**src/rtl/multi_monitor.sv**
```systemverilog
// multi_monitor: checks a DUT result stream against a golden ALU model.
// Samples are dispatched round-robin into fixed-latency check lanes. Each
// completed check is counted, and every mismatch raises a one-cycle event.
// The first mismatch since reset or clear is captured for debug.
module multi_monitor #(
  parameter int WIDTH     = 32,
  parameter int NUM_LANES = 2,
  parameter int LANE_LAT  = 2,
  parameter int CNT_WIDTH = 16,
  localparam int LW = (NUM_LANES > 1) ? $clog2(NUM_LANES) : 1,
  localparam int RW = $clog2(LANE_LAT + 1)
) (
  input  logic                 clk,
  input  logic                 reset,
  input  logic                 i_valid,
  input  logic [WIDTH-1:0]     i_dut_ia,
  input  logic [WIDTH-1:0]     i_dut_ib,
  input  logic [WIDTH-1:0]     i_dut_os,
  input  logic [1:0]           i_mode,
  input  logic                 i_clear,
  output logic                 o_event,
  output logic                 o_drop,
  output logic                 o_busy,
  output logic [CNT_WIDTH-1:0] o_chk_count,
  output logic [CNT_WIDTH-1:0] o_err_count,
  output logic                 o_err_sticky,
  output logic [WIDTH-1:0]     o_first_a,
  output logic [WIDTH-1:0]     o_first_b,
  output logic [WIDTH-1:0]     o_first_dut,
  output logic [WIDTH-1:0]     o_first_exp,
  output logic [LW-1:0]        o_first_lane
);

  localparam logic [1:0] MODE_ADD = 2'd0;
  localparam logic [1:0] MODE_SUB = 2'd1;
  localparam logic [1:0] MODE_MUL = 2'd2;

  // Golden operation; all results are naturally truncated to WIDTH bits.
  function automatic logic [WIDTH-1:0] golden(input logic [1:0] m,
                                              input logic [WIDTH-1:0] a,
                                              input logic [WIDTH-1:0] b);
    case (m)
      MODE_ADD: return a + b;
      MODE_SUB: return a - b;
      MODE_MUL: return a * b;
      default:  return a ^ b;
    endcase
  endfunction

  // Lane state: busy flag and remaining edges until completion.
  logic [NUM_LANES-1:0] busy_q, busy_d;
  logic [RW-1:0]        rem_q  [NUM_LANES];
  logic [RW-1:0]        rem_d  [NUM_LANES];
  // Lane payload captured at acceptance.
  logic [WIDTH-1:0]     a_q    [NUM_LANES];
  logic [WIDTH-1:0]     a_d    [NUM_LANES];
  logic [WIDTH-1:0]     b_q    [NUM_LANES];
  logic [WIDTH-1:0]     b_d    [NUM_LANES];
  logic [WIDTH-1:0]     os_q   [NUM_LANES];
  logic [WIDTH-1:0]     os_d   [NUM_LANES];
  logic [1:0]           mode_q [NUM_LANES];
  logic [1:0]           mode_d [NUM_LANES];

  logic [LW-1:0]        ptr_q, ptr_d;
  logic                 lane_free, accept, reject;

  // Completion view (at most one lane completes per edge).
  logic                 comp_any, comp_mis;
  logic [LW-1:0]        comp_lane;
  logic [WIDTH-1:0]     comp_a, comp_b, comp_dut, comp_exp;

  // Result and capture registers.
  logic [CNT_WIDTH-1:0] chk_q, chk_d, err_q, err_d;
  logic                 sticky_q, sticky_d, event_q, event_d, drop_q, drop_d;
  logic [WIDTH-1:0]     fa_q, fa_d, fb_q, fb_d, fdut_q, fdut_d, fexp_q, fexp_d;
  logic [LW-1:0]        flane_q, flane_d;

  // Dispatch decision: the target lane is free if idle or completing now.
  always_comb begin
    lane_free = !busy_q[ptr_q] || (rem_q[ptr_q] == RW'(1));
    accept    = i_valid && lane_free;
    reject    = i_valid && !lane_free;
    ptr_d     = ptr_q;
    if (accept) ptr_d = (ptr_q == LW'(NUM_LANES - 1)) ? '0 : ptr_q + LW'(1);
  end

  // Find the completing lane and evaluate its golden result.
  always_comb begin
    // NOTE: every always_comb output gets a default first so no path leaves it unassigned, which would infer a latch.
    comp_any  = 1'b0;
    comp_lane = '0;
    comp_a    = '0;
    comp_b    = '0;
    comp_dut  = '0;
    comp_exp  = '0;
    for (int i = 0; i < NUM_LANES; i++) begin
      if (busy_q[i] && rem_q[i] == RW'(1)) begin
        comp_any  = 1'b1;
        comp_lane = LW'(i);
        comp_a    = a_q[i];
        comp_b    = b_q[i];
        comp_dut  = os_q[i];
        comp_exp  = golden(mode_q[i], a_q[i], b_q[i]);
      end
    end
    comp_mis = comp_any && (comp_exp != comp_dut);
  end

  // Lane next state: count down, retire, and load on acceptance.
  always_comb begin
    busy_d = busy_q;
    for (int i = 0; i < NUM_LANES; i++) begin
      rem_d[i]  = rem_q[i];
      a_d[i]    = a_q[i];
      b_d[i]    = b_q[i];
      os_d[i]   = os_q[i];
      mode_d[i] = mode_q[i];
      if (busy_q[i]) begin
        if (rem_q[i] == RW'(1)) busy_d[i] = 1'b0;
        else                    rem_d[i]  = rem_q[i] - RW'(1);
      end
      if (accept && ptr_q == LW'(i)) begin
        busy_d[i] = 1'b1;
        rem_d[i]  = RW'(LANE_LAT);
        a_d[i]    = i_dut_ia;
        b_d[i]    = i_dut_ib;
        os_d[i]   = i_dut_os;
        mode_d[i] = i_mode;
      end
    end
  end

  // Counters, sticky flag, first-mismatch capture and output pulses.
  always_comb begin
    chk_d    = chk_q;
    err_d    = err_q;
    sticky_d = sticky_q;
    fa_d     = fa_q;
    fb_d     = fb_q;
    fdut_d   = fdut_q;
    fexp_d   = fexp_q;
    flane_d  = flane_q;
    event_d  = comp_mis;
    drop_d   = reject;
    if (comp_any && chk_q != '1) chk_d = chk_q + CNT_WIDTH'(1);
    if (comp_mis) begin
      if (err_q != '1) err_d = err_q + CNT_WIDTH'(1);
      if (!sticky_q) begin
        sticky_d = 1'b1;
        fa_d     = comp_a;
        fb_d     = comp_b;
        fdut_d   = comp_dut;
        fexp_d   = comp_exp;
        flane_d  = comp_lane;
      end
    end
    // Clear wins for bookkeeping; the event pulse above is kept.
    if (i_clear) begin
      chk_d    = '0;
      err_d    = '0;
      sticky_d = 1'b0;
      fa_d     = '0;
      fb_d     = '0;
      fdut_d   = '0;
      fexp_d   = '0;
      flane_d  = '0;
    end
  end

  // Control and result state with synchronous reset.
  always_ff @(posedge clk) begin
    // NOTE: sequential state uses non-blocking assignments so all flops update together from pre-edge values.
    if (reset) begin
      ptr_q    <= '0;
      busy_q   <= '0;
      chk_q    <= '0;
      err_q    <= '0;
      sticky_q <= 1'b0;
      event_q  <= 1'b0;
      drop_q   <= 1'b0;
      fa_q     <= '0;
      fb_q     <= '0;
      fdut_q   <= '0;
      fexp_q   <= '0;
      flane_q  <= '0;
      for (int i = 0; i < NUM_LANES; i++) rem_q[i] <= '0;
    end else begin
      ptr_q    <= ptr_d;
      busy_q   <= busy_d;
      chk_q    <= chk_d;
      err_q    <= err_d;
      sticky_q <= sticky_d;
      event_q  <= event_d;
      drop_q   <= drop_d;
      fa_q     <= fa_d;
      fb_q     <= fb_d;
      fdut_q   <= fdut_d;
      fexp_q   <= fexp_d;
      flane_q  <= flane_d;
      for (int i = 0; i < NUM_LANES; i++) rem_q[i] <= rem_d[i];
    end
  end

  // Lane payload storage.
  always_ff @(posedge clk) begin
    // NOTE: payload registers are not reset; they are only read while the lane's busy flag is set.
    for (int i = 0; i < NUM_LANES; i++) begin
      a_q[i]    <= a_d[i];
      b_q[i]    <= b_d[i];
      os_q[i]   <= os_d[i];
      mode_q[i] <= mode_d[i];
    end
  end

  assign o_event      = event_q;
  assign o_drop       = drop_q;
  assign o_busy       = |busy_q;
  assign o_chk_count  = chk_q;
  assign o_err_count  = err_q;
  assign o_err_sticky = sticky_q;
  assign o_first_a    = fa_q;
  assign o_first_b    = fb_q;
  assign o_first_dut  = fdut_q;
  assign o_first_exp  = fexp_q;
  assign o_first_lane = flane_q;

endmodule
```
**config.mk**
```make
export PLATFORM = asap7
export DESIGN_NAME = multi_monitor
export DESIGN_NICKNAME = d
export VERILOG_FILES = /design/src/rtl/multi_monitor.sv
export SDC_FILE = /design/constraint.sdc
export NUM_CORES = 2
export LEC_CHECK = 0
export BUFFER_PORTS_ARGS = -buffer_cell BUFx3_ASAP7_75t_R
export CAP_MARGIN = 20
export CORE_ASPECT_RATIO = 0.5
export CORE_MARGIN = 1
export CORE_UTILIZATION = 50
export CORNER = BC
export DETAILED_ROUTE_END_ITERATION = 6
export HOLD_SLACK_MARGIN = 8.0
export PLACE_DENSITY = 0.72
export SLEW_MARGIN = 20
export SYNTH_ARGS = -nofsm -noshare
export SYNTH_HDL_FRONTEND = slang
export SYNTH_SLANG_ARGS = --single-unit
export TNS_END_PERCENT = 5
```
**constraint.sdc**
```tcl
# times in ps, capacitances in fF
create_clock -name clk -period 901 [get_ports clk]
set_input_delay 225.25 -clock clk [delete_from_list [all_inputs] [get_ports clk]]
set_output_delay 225.25 -clock clk [all_outputs]
set_load 10 [all_outputs]
```
**asap7_excerpts/config.mk**
```make
# Some lines of asap7/config.mk
# A value set with ?= is a default, which the design's own settings replace.
export DONT_USE_CELLS          = *x1p*_ASAP7* *xp*_ASAP7*
export DONT_USE_CELLS          += SDF* ICG*
export PLACE_DENSITY ?= 0.60
export MIN_ROUTING_LAYER       ?= M2
export MIN_CLK_ROUTING_LAYER   ?= M4
export MAX_ROUTING_LAYER       ?= M7
```
**asap7_excerpts/tech.lef**
```lef
# Some lines of asap7/lef/asap7_tech_1x_201209.lef
LAYER M2
  TYPE ROUTING ;
  DIRECTION HORIZONTAL ;
  WIDTH 0.018 ;
  PITCH 0.045 0.036 ;
END M2
LAYER M3
  TYPE ROUTING ;
  DIRECTION VERTICAL ;
  PITCH 0.036 ;
  WIDTH 0.018 ;
END M3
LAYER M4
  TYPE ROUTING ;
  DIRECTION HORIZONTAL ;
  PITCH 0.048 ;
  WIDTH 0.024 ;
END M4
LAYER M5
  TYPE ROUTING ;
  DIRECTION VERTICAL ;
  PITCH 0.048 ;
  WIDTH 0.024 ;
END M5
LAYER M6
  TYPE ROUTING ;
  DIRECTION HORIZONTAL ;
  PITCH 0.064 ;
  WIDTH 0.032 ;
END M6
LAYER M7
  TYPE ROUTING ;
  DIRECTION VERTICAL ;
  PITCH 0.064 ;
  WIDTH 0.032 ;
  TYPE ROUTING ;
  DIRECTION VERTICAL ;
END M7
# Some lines of asap7/lef/asap7sc7p5t_28_R_1x_220121a.lef
SITE asap7sc7p5t
  CLASS CORE ;
  SIZE 0.054 BY 0.270 ;
END asap7sc7p5t
```
**asap7_excerpts/setRC.tcl**
```tcl
# Some lines of asap7/setRC.tcl
# Resistance in kohm and capacitance in fF, per um of wire. Final timing uses extracted values instead.
set_layer_rc -layer M2 -resistance 4.62311E-02 -capacitance 1.84542E-01
set_layer_rc -layer M3 -resistance 3.63251E-02 -capacitance 1.53955E-01
set_layer_rc -layer M4 -resistance 2.03083E-02 -capacitance 1.89434E-01
set_layer_rc -layer M5 -resistance 1.93005E-02 -capacitance 1.71593E-01
set_layer_rc -layer M6 -resistance 1.18619E-02 -capacitance 1.76146E-01
set_layer_rc -layer M7 -resistance 1.25311E-02 -capacitance 1.47030E-01
set_wire_rc -signal -resistance 3.23151E-02 -capacitance 1.73323E-01
set_wire_rc -clock -resistance 5.13971E-02 -capacitance 1.44549E-01
```
**asap7_excerpts/cells.lib**
```liberty
/* Parts of the Liberty data used for synthesis and timing (excerpt, values as in the source). It
   holds, for a selection of cell families, the type with the most instances after synthesis. Some
   cells of the worst setup path after layout are included. Some of that path's arcs have their
   delay table, in full. Where several tables fit an arc's edges, the slowest sets its delay; tables
   that set no delay on this path are left out. The other tables are samples, cut to their first
   index points. Units and nominal conditions, the same in each file, are given once. Other cells,
   attributes and tables are omitted. */
/* asap7/lib/NLDM/asap7sc7p5t_AO_RVT_FF_nldm_211120.lib.gz */
library (asap7sc7p5t_AO_RVT_FF_nldm_211120) {
  delay_model : table_lookup;
  capacitive_load_unit (1,ff);
  leakage_power_unit : "1pW";
  time_unit : "1ps";
  voltage_unit : "1V";
  nom_temperature : 0;
  nom_voltage : 0.77;
  operating_conditions (PVT_0P77V_0C) {
    process : 1;
    temperature : 0;
    voltage : 0.77;
  }
  lu_table_template (delay_template_7x7_x1) {
    variable_1 : input_net_transition;
    variable_2 : total_output_net_capacitance;
  }
  cell (AOI21x1_ASAP7_75t_R) {
    area : 0.11664;
    pin (Y) {
      direction : output;
      function : "(!A1 * !B) + (!A2 * !B)";
      max_capacitance : 23.04;
      timing () {
        related_pin : "A2";
        timing_sense : negative_unate;
        timing_type : combinational;
        cell_rise (delay_template_7x7_x1) {
          index_1 ("5, 10, 20, 40, 80, 160, 320");
          index_2 ("0.36, 0.72, 1.44, 2.88, 5.76, 11.52, 23.04");
          values ( \
            "6.61904, 7.57595, 9.43794, 13.1391, 20.4504, 35.0378, 64.2007", \
            "7.76555, 8.77546, 10.6628, 14.3608, 21.6687, 36.3202, 65.4578", \
            "9.39493, 10.5845, 12.7651, 16.7629, 24.143, 38.7732, 67.8957", \
            "11.7534, 13.1869, 15.8286, 20.4805, 28.7235, 43.594, 72.5818", \
            "15.2158, 17.0023, 20.3459, 26.1667, 36.0269, 52.7429, 82.5106", \
            "20.6427, 22.9044, 27.1395, 34.3163, 46.5634, 66.3428, 100.886", \
            "29.273, 32.1719, 37.6842, 47.0505, 62.379, 87.3435, 128.041" \
          );
        }
      }
    }
    pin (A1) {
      direction : input;
      capacitance : 1.23979;
      rise_capacitance : 1.22328;
      fall_capacitance : 1.23979;
    }
    pin (A2) {
      direction : input;
      capacitance : 1.08977;
      rise_capacitance : 1.08884;
      fall_capacitance : 1.08977;
    }
    pin (B) {
      direction : input;
      capacitance : 1.24162;
      rise_capacitance : 1.24162;
      fall_capacitance : 1.23913;
    }
  }
}
/* asap7/lib/NLDM/asap7sc7p5t_INVBUF_RVT_FF_nldm_220122.lib.gz */
library (asap7sc7p5t_INVBUF_RVT_FF_nldm_211120) {
  lu_table_template (delay_template_7x7_x1) {
    variable_1 : input_net_transition;
    variable_2 : total_output_net_capacitance;
  }
  cell (BUFx12f_ASAP7_75t_R) {
    area : 0.26244;
    pin (Y) {
      direction : output;
      function : "A";
      max_capacitance : 368.64;
      timing () {
        related_pin : "A";
        timing_sense : positive_unate;
        timing_type : combinational;
        cell_fall (delay_template_7x7_x1) {
          index_1 ("5, 10, 20, 40, 80, 160, 320");
          index_2 ("5.76, 11.52, 23.04, 46.08, 92.16, 184.32, 368.64");
          values ( \
            "12.252, 13.9989, 16.9135, 22.1278, 31.9075, 51.2091, 89.6831", \
            "13.8548, 15.603, 18.5397, 23.7199, 33.5404, 52.8436, 91.3182", \
            "16.8647, 18.6264, 21.5805, 26.7748, 36.5894, 55.8234, 94.3049", \
            "21.2243, 23.0763, 26.1282, 31.413, 41.3017, 60.529, 99.0054", \
            "27.3667, 29.3252, 32.5475, 37.9913, 47.9343, 67.343, 105.668", \
            "35.987, 38.1467, 41.6004, 47.2449, 57.2506, 76.5994, 115.15", \
            "48.4865, 50.9096, 54.6943, 60.816, 71.0482, 90.4158, 128.824" \
          );
        }
      }
    }
    pin (A) {
      direction : input;
      capacitance : 2.60175;
      rise_capacitance : 2.60175;
      fall_capacitance : 2.59691;
    }
  }
  cell (INVx1_ASAP7_75t_R) {
    area : 0.04374;
    leakage_power () {
      value : 32.6162;
    }
    pin (Y) {
      direction : output;
      function : "!A";
      max_capacitance : 46.08;
    }
    pin (A) {
      direction : input;
      capacitance : 0.683716;
      rise_capacitance : 0.683678;
      fall_capacitance : 0.683716;
    }
  }
}
/* asap7/lib/NLDM/asap7sc7p5t_SIMPLE_RVT_FF_nldm_211120.lib.gz */
library (asap7sc7p5t_SIMPLE_RVT_FF_nldm_250407) {
  lu_table_template (delay_template_7x7) {
    variable_1 : input_net_transition;
    variable_2 : total_output_net_capacitance;
  }
  power_lut_template (power_template_7x7) {
    variable_1 : input_transition_time;
    variable_2 : total_output_net_capacitance;
  }
  cell (FAx1_ASAP7_75t_R) {
    area : 0.20412;
    cell_leakage_power : 145.43;
    leakage_power () {
      value : 145.43;
    }
    pin (CON) {
      direction : output;
      function : "(!A * !B) + (!A * !CI) + (!B * !CI)";
      max_capacitance : 46.08;
      timing () {
        related_pin : "B";
        timing_sense : negative_unate;
        timing_type : combinational;
        when : "(A * !CI)";
        cell_fall (delay_template_7x7) {
          index_1 ("5, 10, 20, 40, 80, 160, 320");
          index_2 ("0.72, 1.44, 2.88, 5.76, 11.52, 23.04, 46.08");
          values ( \
            "12.1861, 15.2073, 21.0889, 32.6636, 55.6638, 101.554, 193.231", \
            "13.5649, 16.6264, 22.5406, 34.1489, 57.1813, 103.072, 194.743", \
            "16.4631, 19.5495, 25.5166, 37.1757, 60.2426, 106.16, 197.9", \
            "20.6092, 24.6017, 31.4497, 43.2832, 66.3856, 112.353, 204.113", \
            "25.8589, 31.0732, 40.0173, 54.7213, 78.7286, 124.796, 216.546", \
            "32.4544, 39.1303, 50.9079, 70.1177, 100.903, 149.663, 241.499", \
            "40.5591, 49.2932, 64.423, 89.4642, 129.897, 192.978, 291.575" \
          );
        }
      }
      internal_power () {
        related_pin : "CI";
        rise_power (power_template_7x7) {
          index_1 ("5, 10, 20");
          index_2 ("0.72, 1.44");
          values ( \
            "0.563796, 0.567679", \
            "0.555499, 0.561588", \
            "0.542444, 0.551325" \
          );
        }
      }
    }
    pin (SN) {
      direction : output;
      function : "(A * B * !CI) + (A * !B * CI) + (!A * B * CI) + (!A * !B * !CI)";
      max_capacitance : 46.08;
    }
    pin (A) {
      direction : input;
      capacitance : 2.04328;
      rise_capacitance : 2.04328;
      fall_capacitance : 2.0414;
    }
    pin (B) {
      direction : input;
      capacitance : 2.24198;
      rise_capacitance : 2.23871;
      fall_capacitance : 2.24198;
    }
    pin (CI) {
      direction : input;
      capacitance : 1.65129;
      rise_capacitance : 1.64904;
      fall_capacitance : 1.65129;
    }
  }
  cell (NOR2x1_ASAP7_75t_R) {
    area : 0.08748;
    cell_leakage_power : 45.8729;
    leakage_power () {
      value : 45.8729;
    }
    pin (Y) {
      direction : output;
      function : "(!A * !B)";
      max_capacitance : 46.08;
      internal_power () {
        related_pin : "B";
        rise_power (power_template_7x7) {
          index_1 ("5, 10");
          index_2 ("0.72, 1.44, 2.88");
          values ( \
            "0.582777, 0.596245, 0.607077", \
            "0.567803, 0.578972, 0.593691" \
          );
        }
      }
    }
    pin (A) {
      direction : input;
      capacitance : 1.08944;
      rise_capacitance : 1.05275;
      fall_capacitance : 1.08944;
    }
    pin (B) {
      direction : input;
      capacitance : 1.10419;
      rise_capacitance : 1.10419;
      fall_capacitance : 1.10223;
    }
  }
}
```
Word level (Yosys, flattened, before mapping)
Memory sizes are Yosys's and may differ from the RTL's. A register that Yosys moved wholly into a read port is not among the register bits.
Cells that the tools add are included.
{"block": "totals", "ff_bits": 167, "latchBits": 0, "ram_bits": 200, "mem_bits_ro": 0, "in_bits": 102, "mem_count": 5}
{"memory": "a_q", "words": 2, "word_bits": 32, "rd": 2, "rd_ports_with_merged_regs": 0, "write_ports": 2, "line_no": "55", "rtl": "logic [WIDTH-1:0] a_q [NUM_LANES];"}
{"memory": "b_q", "words": 2, "word_bits": 32, "rd": 2, "rd_ports_with_merged_regs": 0, "write_ports": 2, "line_no": "57", "rtl": "logic [WIDTH-1:0] b_q [NUM_LANES];"}
{"memory": "os_q", "words": 2, "word_bits": 32, "rd": 2, "rd_ports_with_merged_regs": 0, "write_ports": 2, "line_no": "59", "rtl": "logic [WIDTH-1:0] os_q [NUM_LANES];"}
{"memory": "mode_q", "words": 2, "word_bits": 2, "rd": 2, "rd_ports_with_merged_regs": 0, "write_ports": 2, "line_no": "61", "rtl": "logic [1:0] mode_q [NUM_LANES];"}
{"memory": "rem_q", "words": 2, "word_bits": 2, "rd": 3, "rd_ports_with_merged_regs": 1, "write_ports": 2, "line_no": "52", "rtl": "logic [RW-1:0] rem_q [NUM_LANES];"}
{"block": "classes", "addsub": 9, "mul": 2, "n_div": 0, "n_lt_le_gt_ge": 1, "n_eq_ne": 10, "n_shift": 0, "mux": 43, "bitwise": 6, "n_reduce_logical": 17}
{"op": "$mux W32", "n": 14}
{"op": "$pmux W32 S3", "n": 2}
{"op": "$add A32 B32 Y32", "n": 2}
{"op": "$mul A32 B32 Y32", "n": 2}
{"op": "$sub A32 B32 Y32", "n": 2}
{"op": "$xor A32 B32 Y32", "n": 2}
{"op": "$add A16 B1 Y16 const B", "n": 2}
{"op": "$ne A16 B16 Y1 const B", "n": 2}
{"op": "$ne A32 B32 Y1", "n": 1}
{"op": "$mux W2", "n": 10}
{"op": "$mux W1", "n": 17}
{"op": "$eq A2 B1 Y1 const B", "n": 5}
{"op": "$logic_and A1 B1 Y1", "n": 8}
{"op": "$eq A2 B2 Y1 const B", "n": 2}
{"op": "$logic_not A2 Y1", "n": 2}
{"op": "$reduce_and A2 Y1", "n": 2}
{"op": "$reduce_or A2 Y1", "n": 2}
{"op": "$sub A2 B1 Y2 const B", "n": 2}
{"op": "$logic_not A1 Y1", "n": 2}
{"op": "$lt A1 B2 Y1 const B", "n": 1}
{"op": "$not A1 Y1", "n": 2}
{"op": "$or A1 B1 Y1", "n": 2}
{"op": "$add A1 B1 Y1 const B", "n": 1}
{"op": "$logic_or A1 B1 Y1", "n": 1}

Depth between registers and ports, before layout
{"block": "depth", "word_depth": 8, "depth_mapped": 42, "ltp_nobuf": 35}

Worst setup path after synthesis
OpenSTA, ideal clock, no wires.
{"block": "synth_path", "path_type": "register -> register", "startpoint": "memory a_q[1][1] (netlist: a_q[0][33])", "endpoint": "register fa_q[29] (netlist: o_first_a[29])", "arrival_ps": 980.8, "required_ps": 890.9, "setup_slack_ps": -89.9, "path_stages_with_launch": 39, "n_path_buf": 8, "synth_period_minus_slack_ps": 990.9, "cell_sequence": "DFFHQNx1 > BUFx2 > BUFx2 > BUFx2 > BUFx2 > BUFx2 > BUFx2 > NOR2x1 > FAx1 > OR2x2 > FAx1 > FAx1 > OR3x1 > INVx1 > NOR2x1 > XOR2x2 > FAx1 > INVx1 > [... 3 more ...] > OA21x2 > OR3x1 > AND3x1 > OA211x2 > OA21x2 > OA211x2 > OA21x2 > MAJx2 > MAJx2 > XNOR2x2 > OA222x2 > OA222x2 > XNOR2x2 > AO31x2 > BUFx3 > BUFx3 > AO221x1 > OA211x2"}
{"element": "start, declared", "line_no": "55"}
{"element": "end signal, assigned", "line_no": "181", "rtl": "fa_q <= '0;"}
{"element": "end signal, assigned", "line_no": "195", "rtl": "fa_q <= fa_d;"}
{"element": "end, declared", "line_no": "75", "rtl": "logic [WIDTH-1:0] fa_q, fa_d, fb_q, fb_d, fdut_q, fdut_d, fexp_q, fexp_d;"}

Cells and area after synthesis, for the excerpt's cell types
{"cell_type": "INVx1", "n": 1658, "total_area_um2": 72.521}
{"cell_type": "NOR2x1", "n": 1202, "total_area_um2": 105.151}
{"cell_type": "FAx1", "n": 794, "total_area_um2": 162.071}
{"cell_type": "AOI21x1", "n": 45, "total_area_um2": 5.249}
{"cell_type": "BUFx12f", "n": 2, "total_area_um2": 0.525}
{"cell_type": "other types (45)", "n": 3684, "total_area_um2": 481.782}
{"cell_type": "all cells", "n": 7385, "total_area_um2": 827.298}

Worst setup path after layout, arc by arc
With extracted wires. A load is pins plus wire; the timer also models wire resistance, so a delay can differ from the table's value at that load.
{"block": "layout_path_start", "path_type": "register -> register", "launch_clock_arrival_ps": 66.3}
{"cell_type": "DFFHQNx1", "arc": "CLK -> QN", "edge_in_out": "rise -> fall", "input_wire_delay_ps": 0.0, "input_slew_ps": 21.0, "fanout": 2, "load_fF": 3.28, "cell_delay_ps": 47.1, "t_out_ps": 113.4}
{"cell_type": "BUFx10", "arc": "A -> Y", "edge_in_out": "fall -> fall", "input_wire_delay_ps": 0.2, "input_slew_ps": 27.3, "fanout": 7, "load_fF": 10.57, "cell_delay_ps": 22.9, "t_out_ps": 136.5}
{"cell_type": "BUFx6f", "arc": "A -> Y", "edge_in_out": "fall -> fall", "input_wire_delay_ps": 6.0, "input_slew_ps": 22.7, "fanout": 5, "load_fF": 8.86, "cell_delay_ps": 19.5, "t_out_ps": 162.0}
{"cell_type": "BUFx12f", "arc": "A -> Y", "edge_in_out": "fall -> fall", "input_wire_delay_ps": 2.0, "input_slew_ps": 13.7, "fanout": 3, "load_fF": 3.16, "cell_delay_ps": 14.1, "t_out_ps": 178.1}
{"cell_type": "NOR2x1", "arc": "A -> Y", "edge_in_out": "fall -> rise", "input_wire_delay_ps": 0.4, "input_slew_ps": 5.4, "fanout": 2, "load_fF": 2.24, "cell_delay_ps": 10.9, "t_out_ps": 189.4}
{"cell_type": "XNOR2x2", "arc": "B -> Y", "edge_in_out": "rise -> rise", "input_wire_delay_ps": 0.2, "input_slew_ps": 20.5, "fanout": 1, "load_fF": 1.22, "cell_delay_ps": 24.1, "t_out_ps": 213.7}
{"cell_type": "XNOR2x2", "arc": "B -> Y", "edge_in_out": "rise -> fall", "input_wire_delay_ps": 0.1, "input_slew_ps": 8.4, "fanout": 1, "load_fF": 2.43, "cell_delay_ps": 27.1, "t_out_ps": 240.9}
{"cell_type": "FAx1", "arc": "B -> SN", "edge_in_out": "fall -> fall", "input_wire_delay_ps": 0.2, "input_slew_ps": 11.4, "fanout": 1, "load_fF": 1.09, "cell_delay_ps": 32.4, "t_out_ps": 273.5}
{"cell_type": "INVx1", "arc": "A -> Y", "edge_in_out": "fall -> rise", "input_wire_delay_ps": 0.1, "input_slew_ps": 26.0, "fanout": 1, "load_fF": 2.11, "cell_delay_ps": 15.0, "t_out_ps": 288.6}
{"cell_type": "FAx1", "arc": "A -> SN", "edge_in_out": "rise -> fall", "input_wire_delay_ps": 0.1, "input_slew_ps": 19.2, "fanout": 1, "load_fF": 1.24, "cell_delay_ps": 36.7, "t_out_ps": 325.5}
{"cell_type": "INVx1", "arc": "A -> Y", "edge_in_out": "fall -> rise", "input_wire_delay_ps": 0.2, "input_slew_ps": 28.9, "fanout": 1, "load_fF": 2.27, "cell_delay_ps": 16.2, "t_out_ps": 341.9}
{"cell_type": "FAx1", "arc": "B -> CON", "edge_in_out": "rise -> fall", "input_wire_delay_ps": 0.1, "input_slew_ps": 20.7, "fanout": 2, "load_fF": 2.29, "cell_delay_ps": 23.2, "t_out_ps": 365.2}
{"cell_type": "[... 15 more ...]"}
{"cell_type": "AND4x1", "arc": "D -> Y", "edge_in_out": "fall -> fall", "input_wire_delay_ps": 0.8, "input_slew_ps": 19.5, "fanout": 1, "load_fF": 0.71, "cell_delay_ps": 16.5, "t_out_ps": 721.6}
{"cell_type": "OR3x1", "arc": "B -> Y", "edge_in_out": "fall -> fall", "input_wire_delay_ps": 0.1, "input_slew_ps": 7.9, "fanout": 1, "load_fF": 3.34, "cell_delay_ps": 27.5, "t_out_ps": 749.2}
{"cell_type": "OR3x1", "arc": "A -> Y", "edge_in_out": "fall -> fall", "input_wire_delay_ps": 0.8, "input_slew_ps": 22.3, "fanout": 1, "load_fF": 1.39, "cell_delay_ps": 24.9, "t_out_ps": 774.9}
{"cell_type": "AOI21x1", "arc": "A2 -> Y", "edge_in_out": "fall -> rise", "input_wire_delay_ps": 0.1, "input_slew_ps": 12.1, "fanout": 2, "load_fF": 3.17, "cell_delay_ps": 15.4, "t_out_ps": 790.4}
{"cell_type": "XNOR2x2", "arc": "B -> Y", "edge_in_out": "rise -> rise", "input_wire_delay_ps": 0.6, "input_slew_ps": 40.3, "fanout": 2, "load_fF": 2.08, "cell_delay_ps": 29.0, "t_out_ps": 820.0}
{"cell_type": "AND3x1", "arc": "C -> Y", "edge_in_out": "rise -> rise", "input_wire_delay_ps": 0.1, "input_slew_ps": 11.4, "fanout": 1, "load_fF": 0.69, "cell_delay_ps": 17.9, "t_out_ps": 837.9}
{"cell_type": "AND4x2", "arc": "D -> Y", "edge_in_out": "rise -> rise", "input_wire_delay_ps": 0.0, "input_slew_ps": 9.1, "fanout": 4, "load_fF": 5.62, "cell_delay_ps": 34.6, "t_out_ps": 872.5}
{"cell_type": "AO31x2", "arc": "A3 -> Y", "edge_in_out": "rise -> rise", "input_wire_delay_ps": 0.7, "input_slew_ps": 25.8, "fanout": 2, "load_fF": 3.31, "cell_delay_ps": 21.4, "t_out_ps": 894.6}
{"cell_type": "BUFx6f", "arc": "A -> Y", "edge_in_out": "rise -> rise", "input_wire_delay_ps": 0.4, "input_slew_ps": 16.4, "fanout": 7, "load_fF": 16.72, "cell_delay_ps": 16.3, "t_out_ps": 911.3}
{"cell_type": "BUFx6f", "arc": "A -> Y", "edge_in_out": "rise -> rise", "input_wire_delay_ps": 11.3, "input_slew_ps": 40.8, "fanout": 5, "load_fF": 5.06, "cell_delay_ps": 19.9, "t_out_ps": 942.6}
{"cell_type": "AO221x1", "arc": "C -> Y", "edge_in_out": "rise -> rise", "input_wire_delay_ps": 1.0, "input_slew_ps": 10.2, "fanout": 1, "load_fF": 0.49, "cell_delay_ps": 14.4, "t_out_ps": 958.0}
{"cell_type": "OA211x2", "arc": "B -> Y", "edge_in_out": "rise -> rise", "input_wire_delay_ps": 0.0, "input_slew_ps": 10.9, "fanout": 1, "load_fF": 0.73, "cell_delay_ps": 19.8, "t_out_ps": 977.8}
{"block": "layout_path_end", "arrival_ps": 977.9, "required_ps": 954.5, "setup_slack_ps": -23.4}

==> reports/results.txt <==
Ant. Diodes -> 0
vias in the first global route -> 56968
clock sink total -> 368
Compound-Gate Fraction of Synth Area -> 0.1569
Avg Inst Size Synth -> 0.1120 um^2
Final GP Congestion -> 0.6772
area share of the largest cell type after synthesis -> 0.1959
Slew @ Worst Pin -> 233.6 ps
final hold vios -> 0
cell taking the most area after synthesis -> FAx1
Placed Area -> 868.3 um^2
Worst EP arrival -> 978 ps
Post-synth ARST share -> 0
NumNets Final -> 8614
clk buf depth -> 3
dpl ws -> -30.71 ps
status -> finished, violations left
area grow syn2layout -> 7.927%
worst min path class -> reg -> reg
via count -> 63902
I/O pin count -> 267
post-route setup slack -> -23.37 ps
critical path's top delay family -> adder cells
Clock Skew -> 13.35 ps
Placed Cells -> 7913
Via-to-Cell Ratio -> 7.937
wire length per cell -> 2.932 um
Reg clk slew, reported paths -> 21 ps
design area -> 892.9 um^2
Setup-failing EPs final -> 140
M4 routed WL -> 4167 um
# fillers -> 8532
CP Buf/Inv Count -> 8
WL M2 -> 7155 um
worst r2r src -> b_q[0][7]$_DFFE_PP_
WP data required -> 955 ps
max-slew violations -> 0
Unique masters post-synth -> 50
die height -> 30.76 um
number of remaining DRC errors -> 0
main area contributors after synthesis -> FAx1 20%, DFFHQNx1 13%, NOR2x1 13%
largest family of logic cells by synthesized area -> simple AND/OR/NAND/NOR gates
Die ar. -> 1831 um^2
Netlist Area Pre-Place -> 827.3 um^2
hold path startpoint -> o_err_count[15]$_SDFFE_PP0P_
FF+latch count, synth -> 368
f_max -> 1.082 GHz
Worst path slowest cell -> DFFHQNx1
Syn Nets -> 8281
RSZ-0062 raised after global routing -> yes
final antenna-violating net count -> 0
1st-iter DRT viols -> 1530
shortest period the worst path allows -> 924.4 ps
Rows -> 106
adder-cell share of the synthesized area -> 0.2141
Worst R2R Setup Slack -> -23 ps
Synth Warn # -> 1
Clk Latency, worst-skew pair -> 72 ps
failing checks -> negative setup slack
CTS tree -> built
gr ovfl total -> 0
CTS Buf Count -> 20
maximum fanout along the worst path -> 7
area of the core -> 1644 um^2
Tcrit/Tclk final -> 1.026
DP Wirelength -> 19190 um
DR pass1 iterations -> 6
setup_tns -> -2221 ps
slew margin rel. -> 0.2700
largest net degree at the start of global routing -> 106
xor/xnor share of the synthesized area -> 0.1285
post-synthesis simple-gate area fraction -> 0.2374
final WL -> 23610 um
gr usage total -> 0.1521
Post-Layout Cell Count -> 8051
port buffer count -> 266
htree depth -> 1
CTS Hold Bufs -> 0
global-route wire length before repair -> 34210 um
CP Capture Type -> flop
M3 WL -> 11350 um
Die W -> 59.53 um
clock root buffer -> BUFx16f
starting density of the core -> 0.5031
Worst Setup Path Type -> reg -> reg
ys flop type -> DFFHQNx1
Setup crit start kind -> flop
share of cells above drive strength 1 -> 0.3235
sequential share of the synthesized area -> 0.1297
Crit. Startpoint -> b_q[0][7]$_DFFE_PP_
Critical Path Max Stage Delay -> 47 ps
Syn Inst Count -> 7385
Max Cap Viol -> 0
## cell usage after synthesis, types with 29 or more instances
cell and number:
AO221x1 98, NOR2x1 1202, OR4x1 55, XOR2x2 218, OA21x2 133, OA22x2 42
AO21x1 324, INVx1 1658, BUFx2 460, OAI21x1 48, OR2x2 210, AO32x1 37
AOI21x1 45, OA211x2 200, AND3x1 118, MAJx2 115, FAx1 794, OR3x1 126
AND4x1 46, OAI22x1 29, XNOR2x2 434, DFFHQNx1 368, NAND2x1 180, AND2x2 204
## cell type report
class | instances | area (um^2) | share of cell area
clock buffer | 26 | 9.564 | 0.01071
clock inverter | 9 | 1.779 | 0.001992
inverter | 1661 | 72.73 | 0.08145
multi-input combinational | 4861 | 611.2 | 0.6845
sequential | 368 | 107.5 | 0.1203
tap | 320 | 9.331 | 0.01045
timing repair buffer | 806 | 80.82 | 0.09051
## logic make-up (layout without fill, tap and decap cells)
family                     Yosys count  in the layout
and+or+nand+nor                   2195           2195
buffers and inverters             2159           2502
AOI/OAI and AO/OA                 1092           1095
adders and majority gates          909            909
xor gates and xnor gates           662            662
DFF                                368            368
## worst register-to-register path, delay by kind of cell, from the launching register on
| kind | cells | stage delay, ps |
|---|---|---|
| compound gates | 6 | 114 |
| xor+xnor | 5 | 142 |
| fa+ha+maj | 10 | 293 |
| buf+inv | 8 | 158 |
| simple gates | 7 | 158 |
| flops | 1 | 47 |
## metal layers
| metal | share of wire | track usage | vias to the layer above |
|---|---|---|---|
| M1 | - | - | 21586 |
| M2 | 0.30 | 0.3383 | 35721 |
| M3 | 0.48 | 0.3100 | 5850 |
| M4 | 0.18 | 0.06135 | 700 |
| M5 | 0.038 | 0.03184 | 39 |
| M6 | 0.0014 | 0.0007708 | 6 |
| M7 | 0.00013 | 0 | - |
## cell usage in the layout, fill, tap and decap left out, types with 55 or more instances in the layout
| cell | Yosys | routed |
|---|---|---|
| BUFx3 | 28 | 656 |
| OR2x2 | 210 | 210 |
| AND3x1 | 118 | 114 |
| NOR2x1 | 1202 | 1194 |
| AO221x1 | 98 | 97 |
| OR3x1 | 126 | 126 |
| FAx1 | 794 | 794 |
| DFFHQNx1 | 368 | 358 |
| MAJx2 | 115 | 115 |
| XNOR2x2 | 434 | 434 |
| OA21x2 | 133 | 133 |
| OR4x1 | 55 | 55 |
| AND2x2 | 204 | 204 |
| INVx1 | 1658 | 1657 |
| OA211x2 | 200 | 200 |
| XOR2x2 | 218 | 218 |
| NAND2x1 | 180 | 179 |
| AO21x1 | 324 | 324 |
| BUFx6f | 5 | 125 |
## sequential cells by signal (all words and copies together), names as in the netlist, named ones only
register	flops
ptr_q	1
o_err_sticky	1
o_chk_count	16
rem_q	4
mode_q	4
o_drop	1
busy_q	2
o_first_exp	32
a_q	64
o_first_lane	1
o_event	1
o_first_a	32
o_first_b	32
o_first_dut	32
o_err_count	16
b_q	64
os_q	64
## what timing repair did
item | in CTS | in global routing
setup buffers | 60 | 24
gates resized for setup | 33 | 29
setup endpoints to repair | 143 | 145
gates cloned | 9 | 7
pin swaps | 53 | 85
## metrics by stage
step | util | hold slack, ps
after floorplan | - | 37.23
after global placement | 0.5280 | 40.24
after detailed placement | 0.5280 | 40.23
after CTS | 0.5398 | 40.69
after global routing | 0.5430 | 43.09
final | 0.5430 | 41.76
## path summary, 6_finish.rpt
path	to	cells past startpoint
worst min-delay path	o_err_count[15]$_SDFFE_PP0P_	1
worst min register to register	o_err_count[15]$_SDFFE_PP0P_	1
worst max-delay path	o_first_b[19]$_SDFFE_PP0P_	36
worst max register to register	o_first_b[19]$_SDFFE_PP0P_	36
Power is left out: the tool's default activity adds up to more than one toggle a clock period on the data nets, which glitch-free logic cannot reach.
